## src/rtl/rv_ctrl_pkg.sv

```systemverilog
`default_nettype none
// ============================================================================
// Module   : rv_ctrl_pkg
// Purpose  : Shared control-path constants: register addressing, issue FSM
//            state encoding and major opcodes used by decode.
// Revision : 1.0 - initial release
// ============================================================================
package rv_ctrl_pkg;

    localparam int               REG_AW   = 5;
    localparam int               NUM_REGS = 1 << REG_AW;
    localparam logic [REG_AW-1:0] X0      = 5'd0;

    typedef enum logic [0:0] {
        ST_RUN   = 1'b0,
        ST_DRAIN = 1'b1
    } state_t;

    localparam logic [6:0] OP_LUI    = 7'b0110111;
    localparam logic [6:0] OP_AUIPC  = 7'b0010111;
    localparam logic [6:0] OP_JAL    = 7'b1101111;
    localparam logic [6:0] OP_JALR   = 7'b1100111;
    localparam logic [6:0] OP_BRANCH = 7'b1100011;
    localparam logic [6:0] OP_LOAD   = 7'b0000011;
    localparam logic [6:0] OP_STORE  = 7'b0100011;
    localparam logic [6:0] OP_OPIMM  = 7'b0010011;
    localparam logic [6:0] OP_OP     = 7'b0110011;

    // Opcodes that redirect the fetch stream and therefore raise flush.
    function automatic logic is_redirect(input logic [6:0] opcode);
        return (opcode == OP_BRANCH) || (opcode == OP_JAL) || (opcode == OP_JALR);
    endfunction

endpackage
`default_nettype wire

```

## src/rtl/sb_counter.sv

```systemverilog
`default_nettype none
// ============================================================================
// Module   : sb_counter
// Purpose  : One per-register pending-write counter; saturating up/down,
//            simultaneous inc and dec leave the count unchanged.
// Revision : 1.0 - initial release
// ============================================================================
module sb_counter
    import rv_ctrl_pkg::*;
#(
    parameter int PEND_W = 2
) (
    input  logic              clk,
    input  logic              rst,
    input  logic              inc,
    input  logic              dec,
    output logic [PEND_W-1:0] count,
    output logic              nz
);

    logic [PEND_W-1:0] count_q;
    logic [PEND_W-1:0] count_d;

    always_comb begin
        count_d = count_q;
        if (inc && !dec && (count_q != '1)) begin
            count_d = count_q + 1'b1;
        end else if (dec && !inc && (count_q != '0)) begin
            count_d = count_q - 1'b1;
        end
    end

    always_ff @(posedge clk or negedge rst) begin
        if (!rst) begin
            count_q <= '0;
        end else begin
            count_q <= count_d;
        end
    end

    assign count = count_q;
    assign nz    = (count_q != '0);

endmodule
`default_nettype wire

```

## src/rtl/issue_scoreboard.sv

```systemverilog
`default_nettype none
// ============================================================================
// Module   : issue_scoreboard
// Purpose  : Register-read issue/stall controller with a per-register RAW
//            scoreboard and flush-with-drain. Optional macro WB_BYPASS_EN lets
//            a source retiring this cycle (last pending write) skip the stall.
// Revision : 1.0 - initial release
// ============================================================================
module issue_scoreboard
    import rv_ctrl_pkg::*;
#(
    parameter int PEND_W       = 2,
    parameter int MAX_INFLIGHT = 4,
    parameter int CNT_W        = 3
) (
    input  logic              clk,
    input  logic              rst,
    input  logic              dec_valid,
    output logic              dec_ready,
    input  logic [REG_AW-1:0] rs1,
    input  logic [REG_AW-1:0] rs2,
    input  logic [REG_AW-1:0] rd,
    input  logic              use_rs1,
    input  logic              use_rs2,
    input  logic              wr_rd,
    output logic              iss_valid,
    input  logic              ex_ready,
    input  logic              wb_valid,
    input  logic [REG_AW-1:0] wb_addr,
    input  logic              flush,
    output logic              busy,
    output logic [15:0]       stall_cnt
);

    localparam logic [CNT_W-1:0]  MAX_CNT  = CNT_W'(MAX_INFLIGHT);
    localparam logic [PEND_W-1:0] PEND_ONE = PEND_W'(1);

    logic [PEND_W-1:0]   pend [NUM_REGS];
    logic [NUM_REGS-1:0] pend_nz;
    logic [NUM_REGS-1:1] pend_inc;
    logic [NUM_REGS-1:1] pend_dec;

    logic src1_pend, src2_pend, hazard, full, sat;
    logic accept, rd_wr, wb_hit;

    state_t            state_q, state_d;
    logic [CNT_W-1:0]  inflight_q, inflight_d;
    logic              iss_valid_q, iss_valid_d;
    logic              busy_q, busy_d;
    logic [15:0]       stall_cnt_q, stall_cnt_d;

    // x0 has no counter: it reads as never pending.
    assign pend[0]    = '0;
    assign pend_nz[0] = 1'b0;

    generate
        for (genvar g = 1; g < NUM_REGS; g++) begin : g_pend
            assign pend_inc[g] = rd_wr  && (rd == REG_AW'(g));
            assign pend_dec[g] = wb_hit && (wb_addr == REG_AW'(g));

            sb_counter #(
                .PEND_W (PEND_W)
            ) u_cnt (
                .clk   (clk),
                .rst   (rst),
                .inc   (pend_inc[g]),
                .dec   (pend_dec[g]),
                .count (pend[g]),
                .nz    (pend_nz[g])
            );
        end
    endgenerate

    always_comb begin
        src1_pend = use_rs1 && (rs1 != X0) && pend_nz[rs1];
        src2_pend = use_rs2 && (rs2 != X0) && pend_nz[rs2];
`ifdef WB_BYPASS_EN
        // The retiring value is forwarded by the register bank, so only the last writer may be bypassed.
        if (wb_valid && (wb_addr == rs1) && (pend[rs1] == PEND_ONE)) src1_pend = 1'b0;
        if (wb_valid && (wb_addr == rs2) && (pend[rs2] == PEND_ONE)) src2_pend = 1'b0;
`endif
        hazard    = src1_pend || src2_pend;
        full      = (inflight_q == MAX_CNT) && wr_rd;
        sat       = wr_rd && (rd != X0) && (pend[rd] == '1);
        dec_ready = (state_q == ST_RUN) && !flush && !hazard && !full && !sat
                    && (!iss_valid_q || ex_ready);
        accept    = dec_valid && dec_ready;
        rd_wr     = accept && wr_rd && (rd != X0);
        wb_hit    = wb_valid && (wb_addr != X0) && pend_nz[wb_addr];
    end

    always_comb begin
        inflight_d = inflight_q;
        if (rd_wr && !wb_hit) begin
            inflight_d = inflight_q + 1'b1;
        end else if (wb_hit && !rd_wr) begin
            inflight_d = inflight_q - 1'b1;
        end

        iss_valid_d = iss_valid_q;
        if (flush) begin
            iss_valid_d = 1'b0;
        end else if (accept) begin
            iss_valid_d = 1'b1;
        end else if (iss_valid_q && ex_ready) begin
            iss_valid_d = 1'b0;
        end

        stall_cnt_d = stall_cnt_q;
        if ((state_q == ST_RUN) && dec_valid && !dec_ready && (stall_cnt_q != 16'hFFFF)) begin
            stall_cnt_d = stall_cnt_q + 16'd1;
        end

        state_d = state_q;
        if (state_q == ST_RUN) begin
            if (flush) state_d = ST_DRAIN;
        end else begin
            if (!flush && (inflight_q == '0)) state_d = ST_RUN;
        end
        busy_d = (state_d == ST_DRAIN);
    end

    always_ff @(posedge clk or negedge rst) begin
        if (!rst) begin
            state_q     <= ST_RUN;
            inflight_q  <= '0;
            iss_valid_q <= 1'b0;
            busy_q      <= 1'b0;
            stall_cnt_q <= '0;
        end else begin
            state_q     <= state_d;
            inflight_q  <= inflight_d;
            iss_valid_q <= iss_valid_d;
            busy_q      <= busy_d;
            stall_cnt_q <= stall_cnt_d;
        end
    end

`ifndef SYNTHESIS
    always_ff @(posedge clk) begin
        if (rst && wb_valid && (wb_addr != X0) && !pend_nz[wb_addr]) begin
            $error("issue_scoreboard: writeback to x%0d with no pending write", wb_addr);
        end
    end
`endif

    assign iss_valid = iss_valid_q;
    assign busy      = busy_q;
    assign stall_cnt = stall_cnt_q;

endmodule
`default_nettype wire
```

## config.mk

```make
export PLATFORM = ihp-sg13g2
export DESIGN_NAME = issue_scoreboard
export DESIGN_NICKNAME = d
export VERILOG_FILES = /design/src/rtl/rv_ctrl_pkg.sv /design/src/rtl/sb_counter.sv /design/src/rtl/issue_scoreboard.sv
export SDC_FILE = /design/constraint.sdc
export NUM_CORES = 1
export LEC_CHECK = 0
export ABC_AREA = 0
export BUFFER_PORTS_ARGS = -buffer_cell sg13g2_buf_2
export CAP_MARGIN = 5
export CORE_MARGIN = 20
export CORE_UTILIZATION = 45
export DETAILED_ROUTE_END_ITERATION = 8
export HOLD_SLACK_MARGIN = 0.03
export PLACE_DENSITY_LB_ADDON = 0.15
export SLEW_MARGIN = 20
export SYNTH_ARGS = -nofsm -noshare
export SYNTH_HDL_FRONTEND = slang
export SYNTH_SLANG_ARGS = --single-unit
```

## constraint.sdc

```tcl
create_clock -name clk -period 2.69 [get_ports clk]
set_input_delay 0.4035 -clock clk [delete_from_list [all_inputs] [get_ports clk]]
set_output_delay 0.4035 -clock clk [all_outputs]
set_load 0.1 [all_outputs]
```

## ihp-sg13g2_excerpts/config.mk

```make
# Some lines of ihp-sg13g2/config.mk
# The design's config.mk overrides what is set with ?=.
export DONT_USE_CELLS += \
sg13g2_lgcp_1 \
sg13g2_sighold \
sg13g2_slgcp_1 \
sg13g2_dfrbp_2
export IO_PLACER_V ?= Metal2
export IO_PLACER_H ?= Metal3
export MIN_ROUTING_LAYER    ?= Metal2
export MAX_ROUTING_LAYER    ?= Metal5
```

## ihp-sg13g2_excerpts/tech.lef

```lef
# Some lines of ihp-sg13g2/lef/sg13g2_tech.lef
LAYER Metal1
  TYPE ROUTING ;
  DIRECTION HORIZONTAL ;
  PITCH 0.42 ;
  WIDTH 0.16 ;
END Metal1
LAYER Metal2
  TYPE ROUTING ;
  DIRECTION VERTICAL ;
  PITCH 0.48 ;
  WIDTH 0.20 ;
END Metal2
LAYER Metal3
  TYPE ROUTING ;
  DIRECTION HORIZONTAL ;
  PITCH 0.42 ;
  WIDTH 0.20 ;
END Metal3
LAYER Metal4
  TYPE ROUTING ;
  DIRECTION VERTICAL ;
  PITCH 0.48 ;
  WIDTH 0.20 ;
END Metal4
LAYER Metal5
  TYPE ROUTING ;
  DIRECTION HORIZONTAL ;
  PITCH 0.42 ;
  WIDTH 0.20 ;
END Metal5
# Some lines of ihp-sg13g2/lef/sg13g2_stdcell.lef
SITE CoreSite
  CLASS CORE ;
  SIZE 0.48 BY 3.78 ;
END CoreSite
```

## ihp-sg13g2_excerpts/setRC.tcl

```tcl
# Some lines of ihp-sg13g2/setRC.tcl
# Resistance in kohm and capacitance in pF, per um of wire. Final timing uses extracted values instead.
set_layer_rc -layer Metal2 -resistance 2.53519E-03 -capacitance 1.69121E-04
set_layer_rc -layer Metal3 -resistance 1.54329E-03 -capacitance 1.82832E-04
set_layer_rc -layer Metal4 -resistance 6.31424E-04 -capacitance 1.66454E-04
set_layer_rc -layer Metal5 -resistance 6.84051E-04 -capacitance 8.57431E-05
set_wire_rc -signal -resistance 2.07259E-03 -capacitance 1.73072E-04
set_wire_rc -clock -resistance 2.48603E-03 -capacitance 1.44812E-04
```

## ihp-sg13g2_excerpts/cells.lib

```liberty
/* Parts of the Liberty data used for synthesis and timing (excerpt, values as in the source). It
   holds, for a selection of cell families, the type with the most total area after synthesis of the
   first run. It also covers part of the worst setup path after layout of the first run. Delay
   tables are given for some arcs of that path. Everything else is left out. */
/* ihp-sg13g2/lib/sg13g2_stdcell_typ_1p20V_25C.lib */
library (sg13g2_stdcell_typ_1p20V_25C) {
  delay_model : table_lookup;
  capacitive_load_unit (1,pf);
  leakage_power_unit : "1pW";
  time_unit : "1ns";
  voltage_unit : "1V";
  nom_temperature : 25;
  nom_voltage : 1.2;
  operating_conditions (sg13g2_stdcell_typ_1p20V_25C) {
    process : 1;
    temperature : 25;
    voltage : 1.2;
  }
  lu_table_template (TIMING_DELAY_7x7ds1) {
    variable_1 : input_net_transition;
    variable_2 : total_output_net_capacitance;
  }
  cell (sg13g2_and4_1) {
    area : 14.5152;
    pin (X) {
      direction : "output";
      function : "(A*B*C*D)";
      timing () {
        related_pin : "C";
        timing_sense : positive_unate;
        timing_type : combinational;
        cell_fall (TIMING_DELAY_7x7ds1) {
          index_1 ("0.0186, 0.0966, 0.174, 0.3294, 0.6408, 1.263, 2.5074");
          index_2 ("0.001, 0.0234, 0.039, 0.0648, 0.108, 0.18, 0.3");
          values ( \
            "0.072987, 0.131599, 0.166804, 0.2243, 0.32015, 0.479314, 0.744203", \
            "0.111721, 0.171103, 0.206437, 0.264028, 0.359763, 0.518955, 0.783803", \
            "0.138432, 0.19938, 0.234746, 0.292333, 0.388277, 0.547593, 0.81249", \
            "0.177515, 0.241537, 0.277022, 0.334739, 0.430552, 0.589979, 0.854883", \
            "0.231594, 0.303285, 0.33866, 0.396424, 0.491983, 0.651301, 0.916153", \
            "0.2974, 0.38138, 0.419438, 0.476439, 0.572571, 0.730713, 0.995697", \
            "0.374288, 0.477286, 0.519, 0.579649, 0.674604, 0.833855, 1.09852" \
          );
        }
      }
    }
    pin (A) {
      direction : "input";
      capacitance : 0.00236977;
    }
    pin (B) {
      direction : "input";
      capacitance : 0.00249579;
    }
    pin (C) {
      direction : "input";
      capacitance : 0.00249119;
    }
    pin (D) {
      direction : "input";
      capacitance : 0.00249915;
    }
  }
  cell (sg13g2_buf_2) {
    area : 9.072;
    pin (X) {
      direction : "output";
      function : "A";
      timing () {
        related_pin : "A";
        timing_sense : positive_unate;
        timing_type : combinational;
        cell_rise (TIMING_DELAY_7x7ds1) {
          index_1 ("0.0186, 0.0966, 0.174, 0.3294, 0.6408, 1.263, 2.5074");
          index_2 ("0.001, 0.0468, 0.078, 0.1296, 0.216, 0.36, 0.6");
          values ( \
            "0.0560683, 0.126202, 0.169967, 0.241918, 0.362315, 0.562233, 0.895548", \
            "0.0935084, 0.164723, 0.20844, 0.280341, 0.400506, 0.601202, 0.934418", \
            "0.117733, 0.190429, 0.234213, 0.306203, 0.42641, 0.626761, 0.960431", \
            "0.152792, 0.229717, 0.272788, 0.344359, 0.46425, 0.664215, 0.997503", \
            "0.200937, 0.287749, 0.330368, 0.401223, 0.520785, 0.719891, 1.05289", \
            "0.26609, 0.368462, 0.411913, 0.48229, 0.601108, 0.800279, 1.13212", \
            "0.354724, 0.48041, 0.528316, 0.600564, 0.719995, 0.917843, 1.24889" \
          );
        }
      }
    }
    pin (A) {
      direction : "input";
      capacitance : 0.00261926;
    }
  }
  cell (sg13g2_dfrbpq_1) {
    area : 48.9888;
    cell_leakage_power : 510.516;
    pin (Q) {
      direction : "output";
      function : "IQ";
    }
    pin (CLK) {
      direction : "input";
      capacitance : 0.00276968;
    }
    pin (D) {
      direction : "input";
      capacitance : 0.00141962;
    }
    pin (RESET_B) {
      direction : "input";
      capacitance : 0.00508666;
    }
    ff (IQ,IQN) {
      clear : "RESET_B'";
      clocked_on : "CLK";
      next_state : "D";
    }
  }
  cell (sg13g2_nand3b_1) {
    area : 12.7008;
    pin (Y) {
      direction : "output";
      function : "!(!A_N*B*C)";
      timing () {
        related_pin : "A_N";
        timing_sense : positive_unate;
        timing_type : combinational;
        cell_rise (TIMING_DELAY_7x7ds1) {
          index_1 ("0.0186, 0.0966, 0.174, 0.3294, 0.6408, 1.263, 2.5074");
          index_2 ("0.001, 0.0234, 0.039, 0.0648, 0.108, 0.18, 0.3");
          values ( \
            "0.0549079, 0.1195, 0.162832, 0.234508, 0.354152, 0.553448, 0.885461", \
            "0.088347, 0.153572, 0.19705, 0.268636, 0.388261, 0.587871, 0.919588", \
            "0.109583, 0.17525, 0.218786, 0.290191, 0.409819, 0.609231, 0.94149", \
            "0.139806, 0.207043, 0.25019, 0.321721, 0.441278, 0.640783, 0.972894", \
            "0.180736, 0.252942, 0.295869, 0.367354, 0.48638, 0.685741, 1.01781", \
            "0.236668, 0.320865, 0.363197, 0.434253, 0.55363, 0.751948, 1.08296", \
            "0.308638, 0.411987, 0.459141, 0.530151, 0.649159, 0.848522, 1.18019" \
          );
        }
      }
    }
    pin (A_N) {
      direction : "input";
      capacitance : 0.00222256;
    }
    pin (B) {
      direction : "input";
      capacitance : 0.00297309;
    }
    pin (C) {
      direction : "input";
      capacitance : 0.00298984;
    }
  }
  cell (sg13g2_nand4_1) {
    area : 10.8864;
    cell_leakage_power : 91.5718;
    pin (Y) {
      direction : "output";
      function : "!(A*B*C*D)";
    }
    pin (A) {
      direction : "input";
      capacitance : 0.00287103;
    }
    pin (B) {
      direction : "input";
      capacitance : 0.00301034;
    }
    pin (C) {
      direction : "input";
      capacitance : 0.00302907;
    }
    pin (D) {
      direction : "input";
      capacitance : 0.00299934;
    }
  }
  cell (sg13g2_xnor2_1) {
    area : 14.5152;
    cell_leakage_power : 194.767;
    pin (Y) {
      direction : "output";
      function : "!(A^B)";
    }
    pin (A) {
      direction : "input";
      capacitance : 0.00562179;
    }
    pin (B) {
      direction : "input";
      capacitance : 0.00508831;
    }
  }
}
```

Use of the excerpt's cells after synthesis of the first run.
Instances and area: dfrbpq_1 (number 83, total area 4066.1 um^2); nand4_1 (number 95, total area 1034.2 um^2); xnor2_1 (number 68, total area 987.0 um^2); buf_2 (number 25, total area 226.8 um^2); nand3b_1 (number 5, total area 63.5 um^2); and4_1 (number 4, total area 58.1 um^2); types not in the excerpt (31) (number 471, total area 5002.1 um^2); total (number 751, total area 11437.8 um^2).

Slew, load and delay along the final worst setup path of the first run. Extracted parasitics: loads include the wires, and delays are computed at the effective capacitance, not at the whole load.

Path kind: in2out. Input arrival: 0.4035 ns.

Arcs: buf_2 (pins A -> X, edges rise -> rise, wire delay to the input 0.0001 ns, slew at the input 0.0002 ns, fanout 6, load 0.0438 pF, cell delay 0.1118 ns, output arrival 0.5153 ns); buf_4 (pins A -> X, edges rise -> rise, wire delay to the input 0.0013 ns, slew at the input 0.0976 ns, fanout 8, load 0.0438 pF, cell delay 0.1482 ns, output arrival 0.6648 ns); nand3b_1 (pins A_N -> Y, edges rise -> rise, wire delay to the input 0.0002 ns, slew at the input 0.0602 ns, fanout 1, load 0.0044 pF, cell delay 0.0824 ns, output arrival 0.7474 ns); nand4_1 (pins D -> Y, edges rise -> fall, wire delay to the input 0.0000 ns, slew at the input 0.0543 ns, fanout 1, load 0.0043 pF, cell delay 0.1212 ns, output arrival 0.8687 ns); and4_1 (pins C -> X, edges fall -> fall, wire delay to the input 0.0000 ns, slew at the input 0.1051 ns, fanout 1, load 0.0040 pF, cell delay 0.1225 ns, output arrival 0.9912 ns); a221oi_1 (pins A1 -> Y, edges fall -> rise, wire delay to the input 0.0000 ns, slew at the input 0.0273 ns, fanout 1, load 0.0074 pF, cell delay 0.1672 ns, output arrival 1.1584 ns); nand3_1 (pins C -> Y, edges rise -> fall, wire delay to the input 0.0001 ns, slew at the input 0.1574 ns, fanout 2, load 0.0148 pF, cell delay 0.1871 ns, output arrival 1.3457 ns); a221oi_1 (pins A2 -> Y, edges fall -> rise, wire delay to the input 0.0002 ns, slew at the input 0.1478 ns, fanout 1, load 0.0123 pF, cell delay 0.2646 ns, output arrival 1.6105 ns); buf_8 (pins A -> X, edges rise -> rise, wire delay to the input 0.0002 ns, slew at the input 0.2154 ns, fanout 6, load 0.0439 pF, cell delay 0.1451 ns, output arrival 1.7558 ns); buf_16 (pins A -> X, edges rise -> rise, wire delay to the input 0.0013 ns, slew at the input 0.0422 ns, fanout 1, load 0.1033 pF, cell delay 0.0868 ns, output arrival 1.8439 ns).

Arrival time: 1.8457 ns. Data required time: 2.2865 ns. Path slack: 0.4408 ns.

==> results of run 1 <==
-- cell usage in the layout, fill, tap and decap left out, drive strengths merged --
| master | synthesis | layout |
|---|---|---|
| xor2 | 11 | 11 |
| nand2b | 12 | 12 |
| or4 | 1 | 1 |
| and4 | 5 | 5 |
| nand4 | 95 | 95 |
| and3 | 7 | 7 |
| a21oi | 24 | 24 |
| nand2 | 21 | 21 |
| nand3 | 84 | 84 |
| a221oi | 6 | 6 |
| o21ai | 40 | 40 |
| nor3 | 35 | 35 |
| buf | 75 | 145 |
| nor4 | 11 | 11 |
| mux2 | 7 | 7 |
| nand3b | 5 | 5 |
| and2 | 47 | 47 |
| nor2 | 54 | 54 |
| a22oi | 6 | 6 |
| a21o | 3 | 3 |
| inv | 17 | 30 |
| mux4 | 18 | 18 |
| nor2b | 13 | 13 |
| dfrbpq | 83 | 83 |
| or2 | 3 | 3 |
| xnor2 | 68 | 68 |
-- report_power, final --
group          switching, µW  internal, µW  total [µW]
logic                    680           476        1160
clock network            419           905        1320
registers                260          2060        2320
-- worst min-delay path by stage --
stage	endpoint	depth (start not counted)	slack, ps	startpoint
final	iss_valid$_DFFE_PN0P_	2	260	flush
after global routing	iss_valid$_DFFE_PN0P_	2	230	flush
after CTS	iss_valid$_DFFE_PN0P_	2	240	flush
after detailed placement	stall_cnt[5]$_DFFE_PN0P_	1	280	stall_cnt[5]$_DFFE_PN0P_
after global placement	stall_cnt[10]$_DFFE_PN0P_	1	280	stall_cnt[10]$_DFFE_PN0P_
after floorplan	inflight_q[2]$_DFFE_PN0P_	1	270	inflight_q[2]$_DFFE_PN0P_
-- cells in the mapped netlist, types with 18 or more instances --
cell type,number,area [µm²]
sg13g2_and2_1,47,426.4
sg13g2_buf_2,25,226.8
sg13g2_o21ai_1,40,362.9
sg13g2_nand4_1,95,1034
sg13g2_nor2_1,51,370.1
sg13g2_nand3_1,84,762.0
sg13g2_dfrbpq_1,83,4066
sg13g2_buf_1,35,254.0
sg13g2_nand2_1,20,145.2
sg13g2_xnor2_1,68,987.0
sg13g2_nor3_1,35,317.5
sg13g2_mux4_1,18,685.8
sg13g2_a21oi_1,23,208.7
-- kinds of logic after synthesis --
family	Yosys count	synth area share (%)
AND/OR/NAND/NOR	393	32.61
multiplexers	25	7.107
XOR/XNOR	79	10.03
flip-flops	83	35.55
buffers and inverters	92	7.916
AO/OA/AOI/OAI	79	6.787
-- cell type report --
class | instances | area share [%]
Clock buffer | 17 | 5.967
Clock inverter | 13 | 0.5635
Inverter | 17 | 0.7513
Multi-Input combinational cell | 576 | 51.50
Sequential cell | 83 | 32.38
Timing Repair Buffer | 128 | 8.843
-- worst max-delay path: cells and delay by family --
family	cells	cell delay, ps
AO/OA/AOI/OAI	2	430
buffers and inverters	4	500
AND/OR/NAND/NOR	4	510
-- per-stage QoR --
stage               area, µm²  power, µW  cells  worst slack (ps)
floorplan               11440       3152    751             662.8
global placement        11740       3450    804             350.1
detailed placement      11740       3475    804             261.7
CTS                     12560       4815    834             468.5
global route            12560       5000    834             345.4
finish                  12560       4802    834             440.8
-- metal layers --
metal | global-route usage [%] | share of wire [%] | up-vias
Metal1 | - | - | 2954
Metal2 | 21.04 | 47 | 2863
Metal3 | 16.15 | 49 | 213
Metal4 | 0 | 4.0 | 10
Metal5 | 0 | 0.36 | -
-- flip-flops by register name, indices dropped and copies added (netlist names) --
signal and flops:
g_pend.u_cnt.count 62, stall_cnt 16, inflight_q 3, busy 1, iss_valid 1
==> results list, run 1 <==
- Post-CTS timing repair inserted 0 buffers for setup.
- Number of resized instances in the post-cts repair step: 0
- Vias after detailed routing: 6040
* Number of buffers between clock root and the deepest sink: 2
- Setup repair after global routing left no endpoint under its margin.
- Global routing finished with a remaining overflow of 0.
* Footprint of the flip-flops and latches: 0.004066 mm²
* H-tree depth reported by CTS: 4
* Hold Violations, Final: 0
- Metal2 wire length: 12.64 mm
- Minimum period implied by the final worst setup slack: 2249 ps
- Max_cap viols: 0
- Final clock skew: 11.15 ps
- Seq cells post-synth: 83
- The first global-routing pass estimated 41.47 mm of wire.
- The checks that failed: max-fanout violations.
* Reported leakage power: 0.8207 µW
- Summed over all failing endpoints, the final setup total negative slack is 0 ps.
- The floorplan step set the die width to 199.4 µm.
- Cells traversed along the worst timing path: buf_2 -> buf_4 -> nand3b_1 -> nand4_1 -> and4_1 -> a221oi_1 -> nand3_1 -> a221oi_1 -> buf_8 -> buf_16
- After detailed routing, the Metal4 layer carries 1.090 mm of wire.
* Count of nets after finishing: 852
- In this run the tool buffered the top-level ports with 47 buffer cells.
- The worst-case IR drop observed on VDD is 3834 µV.
- Area occupied by multi-input gates: 0.006467 mm²
* Tap cell instance count: 0
- The floorplan has 41 rows.
- The post-route netlist has 10.07% of its cells at a drive strength greater than 1.
- Warning count from the yosys run: 1
- Synthesis handed over a netlist of 751 instances.
- After detailed routing, the number of remaining DRC violations is 0.
- Synthesized net count: 780
- The worst pin sits at a relative slew slack of 79.99%.
* Sequential share of the synthesized area: 35.55%
- For this run, the total global-route usage over all layers was measured as 9.177%.
- Path class of the lowest-slack min-delay path: input pin to flip-flop
- For this run, the share of the core covered by cells in the final layout is 51.00%.
- STA classifies the critical path startpoint as an input pin.
- STA classifies the critical path endpoint as an output pin.
* Most common cell on crit path: sg13g2_a221oi_1
- Pins over their fanout limit: 1
- Max Fanout on Critical Path: 8
- Vert. Die Dim: 199.4 µm
- Power Density: 382.4 mW/mm²
- Synthesis instantiated 37 different standard cells from the library.
* Num Clock Sinks: 83
- End point of the critical path: dec_ready
- Global placer's final weighted congestion: 0.5158
- Setup violations remaining at the end of the flow were counted as 0.
- In this design, the stage delay of the slowest critical-path cell is 260 ps.
- Vias in the first global route: 6097
* Filler cell count in the final layout: 1441
- The worst register-to-register path ends at g_pend[28].u_cnt.count[0]$_DFFE_PN0P_.
- Routed Metal3 length: 13.11 mm
- Pre-Repair DR Iteration Count: 4
- TritonCTS clock tree: built
- Arrival time reported for the critical path endpoint: 1850 ps
- The number of antenna violations at the first check in global routing was 0.
- Clock latency on the worst-skew pair, taken at its later pin, is 310 ps.
* Status: finished with violations
* Cell type of the slowest stage on the worst timing path: sg13g2_a221oi_1
* Final number of max-transition violations: 0
* Post-synthesis cell area: 0.01144 mm²
- Compared with the post-synthesis result, the final layout area differs by 9.788%.
- Via density per instance: 7.242
- The worst register-to-register path has a depth of 10.
* Total die area: 0.03977 mm²
- Number of routed nets with antenna violations: 0
* Launch point of the worst path: rd[1]
* Classification of the worst setup path: input pin to output pin
- Transition time at the pin with the least slew margin: 501.8 ps
- The number of clock buffers added by TritonCTS is 17.
- Clock transition time at the flip-flop clock pins of the worst setup and hold paths: 30 ps
* IO Count: 48
* CTS root buf: sg13g2_buf_8
- Required time at the worst-slack endpoint: 2290 ps
- The number of hold buffers added after CTS was 0.
- Hold is met by 261.1 ps.
- Detailed placement ended at an HPWL of 21.42 mm.
* Antenna Cells: 0
- Dividing the detail-routed wire length by the instance count gives 32.29 µm.
- After the first detailed-routing iteration, the DRC count stood at 369.
* Maximum number of pins on one net before global-route repair: 17
* Reg-to-Reg Start: g_pend[7].u_cnt.count[0]$_DFFE_PN0P_
- Register-to-Register Setup Slack: 550 ps
- The most used flip-flop cell after synthesis is sg13g2_dfrbpq_1.
- Post-Synthesis Mean Instance Area: 15.23 µm²
* Maximum clock frequency: 0.4446 GHz
* Effective utilization at floorplan: 46.45%
- The core region is 0.02462 mm².
- For this block, the routed nets add up to 26.93 mm of wire.
- Dividing the final minimum period by the clock period gives 83.61%.
Note: power is estimated with default switching activity, not from simulation.
==> run 2, diff against run 1 <==
Clock period 2.69 ns to 2.3 ns, I/O delays scaled along.
==> run 2 against run 1 <==
Against the previous run:
- the flow still finishes with violations (max-fanout violations)
- wire length decreased by 1.0%
- via count down 0.22%
- sequential share of layout area is 0.26 points lower
- power increased by 17%
- largest cell class unchanged
- worst hold slack got worse by 26 ps
- flip-flop and latch count is the same
- critical path type unchanged
- clock skew grew 4.9 ps
- register-to-register slack worse by 310 ps
- combinational power rose by 17%
==> results list, run 2 (synthesis results as in run 1) <==
* Num CTS Buffers: 17 (unchanged)
* Classification of the worst setup path: input pin to output pin
* Gr ovfl total: 0 (unchanged)
- The placed cell count is 820 (+2.0%).
- The endpoint identified for the worst register-to-register timing path is g_pend[10].u_cnt.count[0]$_DFFE_PN0P_.
- The critical path goes through buf_2 -> buf_2 -> mux4_1 -> mux2_1 -> nand4_1 -> nand3_1 -> a221oi_1 -> buf_2 -> buf_16.
- Launch point of the worst path: rd[0]
- The maximum number of pins on one net before global-route repair was 17 (unchanged).
* Final critical-path share of the clock period: 94.11%
* IO Count: 48 (unchanged)
- Biggest cell delay along the critical path: 250 ps (about the same)
- Power Density: 443.1 mW/mm² (+16%)
* Count of nets after finishing: 868 (+1.9%)
* Layout cell share with drive strength beyond 1: 10.00% (-0.072 points)
* Wire length of the first global-routing pass: 40.98 mm (-1.2%)
- The vias after detailed routing was 6027 (-0.22%).
- Based on the critical path, the design can be clocked at up to 0.4620 GHz.
* Area growth from synthesis to layout: 10.69%
- The number of antenna violations at the first check in global routing was 0 (unchanged).
* Minimum period implied by the final worst setup slack: 2165 ps
- Leaving out fill and tap cells, the most frequent cells in the layout are sg13g2_nand4_1 (95), sg13g2_buf_1 (85), sg13g2_nand3_1 (84).
* Effective utilization at floorplan: 46.45% (unchanged)
- The number of core rows was 41 (unchanged).
- The maximum level of the CTS H-tree was 4 (unchanged).
* Path class of the lowest-slack min-delay path: input pin to flip-flop
- Reported leakage power: 0.8157 µW (-0.61%)
- Tap cell instance count: 0 (unchanged)
- The total die area was 0.03977 mm² (unchanged).
- Post-detailed-route wirelength per cell: 31.36 µm (-2.9%)
- On the critical path, the stage with the largest delay is an instance of sg13g2_mux4_1.
- Post-CTS setup buffers: 0 (unchanged)
- The switching power summed over all nets came to 1585 µW (+17%).
- Num Clock Sinks: 83 (unchanged)
- Most common cell after layout, fill and taps aside: sg13g2_nand4_1
* TritonCTS clock tree: built
- Max Fanout on Critical Path: 8 (unchanged)
- The total length of routed Metal4 wires was 1.152 mm (+5.7%).
- Global placer's final weighted congestion: 0.4941 (-4.2%)
- The maximum count of clock buffers along a single path came to 2 (unchanged).
- Flip-flop count of the largest register after layout: 62 (unchanged)
- Transition time at the pin with the least slew margin: 462.2 ps (-39.54 ps)
* Input/output buffers: 47 (unchanged)
- The power consumption came to 5609 µW (+17%).
- The startpoint identified for the worst register-to-register timing path is g_pend[4].u_cnt.count[0]$_DFFE_PN0P_.
- Final clock skew: 16.09 ps (+4.943 ps)
- Antenna Cells: 0 (unchanged)
- Total setup violations reported at the end of the flow: 0 (unchanged)
* Vias in the first global route: 6031 (-1.1%)
- Worst supply voltage drop on vdd: 7995 µV (+110%)
* Routed Metal3 length: 13.23 mm (+0.93%)
- Initial DRC Count: 416 (+13%)
- The sequential share of power was 48.3% (about the same).
* Pins over their fanout limit: 1 (unchanged)
* Pre-Repair DR Iteration Count: 4 (unchanged)
* Vert. Die Dim: 199.4 µm (unchanged)
- Proportion of power drawn by combinational gates: 24.2% (about the same)
* Clock transition time at the flip-flop clock pins of the worst setup and hold paths: 30 ps (about the same)
* Startpoint kind of the worst setup timing path: input pin
- The via density per instance is 7.091 (-2.1%).
- Failing checks: max-fanout violations
* RSZ-0062 raised after global routing: false
- The arrival time of data at the critical path endpoint is 1820 ps (-30 ps).
* Final hold slack: 235.1 ps (-25.97 ps)
* Hold Violations, Final: 0 (unchanged)
- Share of total power in the clock network: 27.5% (about the same)
- End point of the critical path: dec_ready
- The run finished, with violations left.
- The die boundary width was 199.4 µm (unchanged).
* GRT Overall Usage: 9.036% (-0.14 points)
- Cts-stage hold buffer count: 0 (unchanged)
- The max-capacitance violation count was 0 (unchanged).
- The placed wire-length estimate after detailed placement is 21.37 mm (-0.24%).
- The number of pins exceeding their max-slew limit in the final report came to 0 (unchanged).
* Worst Reg-to-Reg Cells: 11 (+1)
- Slew Limit Headroom: 81.56% (+1.6 points)
- Critical path capture point type: output pin
- DRT Wirelength: 26.66 mm (-1.0%)
- Number of routed nets with antenna violations: 0 (unchanged)
* Placeable core region: 0.02462 mm² (unchanged)
- The aggregate negative setup slack is 0 ps (unchanged).
* Worst skew pair latency: 310 ps (about the same)
- Metal2 wire length: 12.26 mm (-2.9%)
* CTS root buf: sg13g2_buf_8
- The internal power component was 4023 µW (+17%).
* Most common cell on crit path: sg13g2_buf_2
- Required time at the worst-slack endpoint: 1960 ps (-330 ps)
* Register-to-Register Setup Slack: 240 ps (-310 ps)
- The quantity of gates resized following cts came to 0 (unchanged).
- The detailed-route DRC error count is 0 (unchanged).
- The count of non-filler cells in the finished layout was 850 (+1.9%).
* Switching share of power: 28.26% (-0.035 points)
-- run 2: changes by cell type in the layout (fill, tap and decap cells not counted), sizes merged --
cell,change
buf,+16
-- run 2: stage by stage --
stage	util, %	area [µm²]	worst slack (ps)
6_report	51.42	12660	135.4
5_1_grt	51.42	12660	46.79
4_1_cts	51.42	12660	152.8
3_5_place_dp	48.09	11840	-52.07
3_3_place_gp	48.09	11840	29.32
2_1_floorplan	-	11440	388.6
-- run 2: area by class of cell --
cell class | instances | area [µm²]
clock buffers | 17 | 749.3
clock inverters | 13 | 70.76
fillers | 1421 | 11960
inverters | 17 | 94.35
multi-input cells | 576 | 6467
flip-flops and latches | 83 | 4066
repair buffers | 144 | 1214
-- run 2: power by group through the flow --
stage / Sequential [µW] / Combinational (µW) / Clock [µW]
2_1_floorplan: 2760 / 928 / 0
3_3_place_gp: 2710 / 1320 / 0
3_5_place_dp: 2720 / 1330 / 0
4_1_cts: 2700 / 1340 / 1570
5_1_grt: 2750 / 1450 / 1620
6_report: 2710 / 1360 / 1550
-- run 2: worst min path at each step --
| stage | start | to | slack [ps] | cells after the start |
|---|---|---|---|---|
| global placement | stall_cnt[5]$_DFFE_PN0P_ | stall_cnt[5]$_DFFE_PN0P_ | 270 | 1 |
| finish | flush | iss_valid$_DFFE_PN0P_ | 240 | 2 |
| floorplan | inflight_q[2]$_DFFE_PN0P_ | inflight_q[2]$_DFFE_PN0P_ | 270 | 1 |
| detailed placement | inflight_q[2]$_DFFE_PN0P_ | inflight_q[2]$_DFFE_PN0P_ | 280 | 1 |
| global route | flush | busy$_DFF_PN0_ | 230 | 2 |
| CTS | flush | iss_valid$_DFFE_PN0P_ | 190 | 2 |
-- run 2: worst max-delay path, delay by kind of cell --
family,cells,cell delay [ps]
and+or+nand+nor,2,290
AOI/OAI and AO/OA,1,210
buffers and inverters,4,570
muxes,2,400
-- run 2: metal layers --
layer	share of wire (%)	GRT usage, %	vias to the layer above
Metal3	50	15.93	212
Metal1	-	-	2984
Metal4	4.3	0.2476	4
Metal5	0.034	0	-
Metal2	46	20.44	2827
==> run 3, diff against run 2 <==
Settings changed: SETUP_SLACK_MARGIN set to 0.5.
==> run 3 against run 2 <==
Against the previous run:
- setup slack better by 190 ps
- maximum frequency up 9.8%
- sequential power about the same
- global-route usage up 0.49 points
- sequential share of layout area down 3.4 points
- design area up 15%
- first-iteration DRC count up 5.3%
- critical path depth up 4
- via count up 7.6%
- the run still ends with max-fanout violations unresolved
- power up 7.5%
- combinational power up 28%
- highest routed layer unchanged
- worst hold slack worse by 27 ps
==> results list, run 3 (synthesis results as in run 1) <==
- The flow ran to the end, but the final reports show violations.
- The final reports fail on max-fanout violations.
* Final hold slack: 207.7 ps (-27.40 ps)
* Most common cell on crit path: sg13g2_buf_2
* Filler cell count in the final layout: 1320 (-7.1%)
* Number of routed nets with antenna violations: 0 (unchanged)
- Pre-Repair DR Iteration Count: 5 (+1)
* Input/output buffers: 47 (unchanged)
- The total die area came to 0.03977 mm² (unchanged).
- Hold Path Cell Cnt: 2 (unchanged)
- CTS root buf: sg13g2_buf_8
* Transition time at the pin with the least slew margin: 495.4 ps (+33.14 ps)
* Cells traversed along the worst timing path: buf_2 -> buf_2 -> nand2b_2 -> nor4_1 -> nor4_1 -> and4_2 -> a221oi_1 -> buf_2 -> buf_1 -> nand4_1 -> buf_2 -> xnor2_1 -> xnor2_1
- Wire length of the first global-routing pass: 42.91 mm (+4.7%)
* Number of antenna violations at the first check in global routing: 0 (unchanged)
* Maximum clock frequency: 0.5072 GHz (+9.8%)
- Critical path capture point type: flip-flop
* Routed Metal3 length: 13.47 mm (+1.8%)
- Startpoint kind of the worst setup timing path: input pin
- The final global-route overflow total is 0 (unchanged).
- Layout cell share with drive strength beyond 1: 25.88% (+16 points)
- Die X: 199.4 µm (unchanged)
- GRT Overall Usage: 9.522% (+0.49 points)
* DRT Wirelength: 29.31 mm (+10%)
- Classification of the worst setup path: input pin to flip-flop
- The largest individual stage delay along the critical path comes from the cell sg13g2_nor4_1.
- The final hold violation count came to 0 (unchanged).
* Share of total power in sequential cells: 45.3% (-3.0 points)
- The worst slew margin relative to its limit was 80.24% (-1.3 points).
* Global placer's final weighted congestion: 0.5135 (+3.9%)
- The final routed wire length divided by cell count was 31.21 µm (-0.47%).
- The placed wire-length estimate after detailed placement came to 21.38 mm (about the same).
- Flip-flop count of the largest register after layout: 62 (unchanged)
- Clock transition time at the flip-flop clock pins of the worst setup and hold paths: 30 ps (about the same)
* Vias in the first global route: 6260 (+3.8%)
- The number of tapcells was 0 (unchanged).
- The depth of the most critical reg-to-reg path was 13 (+2).
- The library cells used most frequently in the layout, excluding fill and tap cells, are sg13g2_buf_1 (120), sg13g2_nand4_1 (95), sg13g2_nand3_1 (84).
- Metal2 wire length: 14.22 mm (+16%)
* Crit-path leading delay family: simple AND/OR/NAND/NOR gates
* Arrival time reported for the critical path endpoint: 2140 ps (+320 ps)
- Required time at the worst-slack endpoint: 2470 ps (+510 ps)
- Switching share of power: 28.68% (+0.42 points)
* TritonCTS clock tree: built
- The number of sinks driven by the clock tree came to 83 (unchanged).
* Footprint of the flip-flops and latches: 0.004168 mm² (+2.5%)
- The total length of routed Metal4 wires came to 1.587 mm (+38%).
- The min-delay analysis places its worst path in the category input pin to flip-flop.
- The starting DRC count in detailed routing came to 438 (+5.3%).
* Final number of max-transition violations: 0 (unchanged)
- Total number of cells along the worst setup path: 13 (+4)
- The leakage power of the design was 0.7444 µW (-8.7%).
- The minimum clock period was 1972 ps (-192.9 ps).
- Antenna Cells: 0 (unchanged)
- H-tree depth reported by CTS: 4 (unchanged)
- Vert. Die Dim: 199.4 µm (unchanged)
- Proportion of power drawn by combinational gates: 28.9% (+4.7 points)
* Via density per instance: 6.907 (-2.6%)
- Placeable core region: 0.02462 mm² (unchanged)
- The number of clock buffers inserted by TritonCTS is 17 (unchanged).
- The insertion delay of the later-clocked pin in the worst-skew pair came to 300 ps (about the same).
* Pins over their fanout limit: 1 (unchanged)
- Cell-internal power: 4301 µW (+6.9%)
- The detailed-route DRC error count is 0 (unchanged).
- The setup clock skew after layout came to 10.06 ps (-6.033 ps).
- The longest individual stage delay on the worst path came to 180 ps (-70 ps).
* Area occupied by multi-input gates: 0.006653 mm² (+2.9%)
- IO Count: 48 (unchanged)
- Sum of buffers and inverters on the critical path: 5 (+1)
- The number of buffers inserted for hold repair after clock tree synthesis came to 0 (unchanged).
* Final TNS setup: 0 ps (unchanged)
- Worst supply voltage drop on vdd: 6793 µV (-15%)
- Most common cell after layout, fill and taps aside: sg13g2_buf_1
- The vias after detailed routing came to 6486 (+7.6%).
* Maximum number of pins on one net before global-route repair: 17 (unchanged)
* Final critical-path share of the clock period: 85.73% (-8.4 points)
- The setup violation total in the final timing report came to 0 (unchanged).
- The max-capacitance violation count came to 0 (unchanged).
* RSZ-0062 raised after global routing: true
- The initial core utilization was 46.45% (unchanged).
* Psw: 1730 µW (+9.1%)
- The post-layout net count was 957 (+10%).
* Number of rows in the core area: 41 (unchanged)
* Power Density: 415.3 mW/mm² (-6.3%)
* Max Fanout on Critical Path: 8 (unchanged)
* Area growth from synthesis to layout: 27.00%
- Number of buffers between clock root and the deepest sink: 2 (unchanged)
- Share of total power in the clock network: 25.9% (-1.6 points)
-- run 3: cell count changes in the layout (fill, tap and decap cells not counted), moves of 12 or more --
cell,previous run,this run
sg13g2_dfrbpq_2,0,56
sg13g2_dfrbpq_1,83,27
sg13g2_buf_16,17,29
sg13g2_buf_1,85,120
sg13g2_buf_8,2,26
sg13g2_nor2_2,3,30
sg13g2_nor2_1,51,24
-- run 3: worst paths after layout --
path                                                    endpoint                            startpoint  slack (ps)
max                         g_pend[8].u_cnt.count[0]$_DFFE_PN0P_                            wb_addr[2]         330
min                                        iss_valid$_DFFE_PN0P_                                 flush         210
max reg2reg                 g_pend[8].u_cnt.count[0]$_DFFE_PN0P_  g_pend[4].u_cnt.count[1]$_DFFE_PN0P_         390
min reg2reg                            stall_cnt[11]$_DFFE_PN0P_             stall_cnt[11]$_DFFE_PN0P_         280
max in group asynchronous               stall_cnt[0]$_DFFE_PN0P_                                   rst        1370
min in group asynchronous  g_pend[10].u_cnt.count[1]$_DFFE_PN0P_                                   rst         270
-- run 3: cell type report --
cell class,count,area share [%]
Inverter,17,0.6870
Multi-Input combinational cell,576,45.80
Sequential cell,83,28.69
Clock inverter,13,0.4871
Clock buffer,17,5.159
Timing Repair Buffer,233,19.17
-- run 3: power by group through the flow --
stage          Combinational, µW  Sequential [µW]  Clock, µW
2_1_floorplan                934             2770          0
3_3_place_gp                1320             2710          0
3_5_place_dp                1340             2730          0
4_1_cts                     1560             2720       1580
5_1_grt                     1850             2760       1630
6_report                    1740             2730       1560
-- run 3: metrics by stage --
stage | util, % | setup slack (ps) | power [µW] | cells | cell area, µm²
after floorplan | - | 508.0 | 3700 | 751 | 11460
after global placement | 48.13 | 86.11 | 4032 | 816 | 11850
after detailed placement | 48.13 | 15.98 | 4068 | 816 | 11850
after CTS | 54.84 | 407.4 | 5865 | 910 | 13500
after global routing | 58.99 | 287.4 | 6248 | 939 | 14530
final | 58.99 | 328.2 | 6032 | 939 | 14530
-- run 3: routing by layer --
metal	GRT usage [%]	part of all wire, %	vias up
Metal4	0.5177	5.4	9
Metal1	-	-	3165
Metal3	16.07	46	267
Metal5	0	0.12	-
Metal2	22.20	49	3045
-- run 3: what timing repair did --
item	CTS	global route
gates resized for setup	108	90
endpoints found under the setup margin	82	81
pin swaps	46	51
setup buffers	64	29
gates cloned	0	0
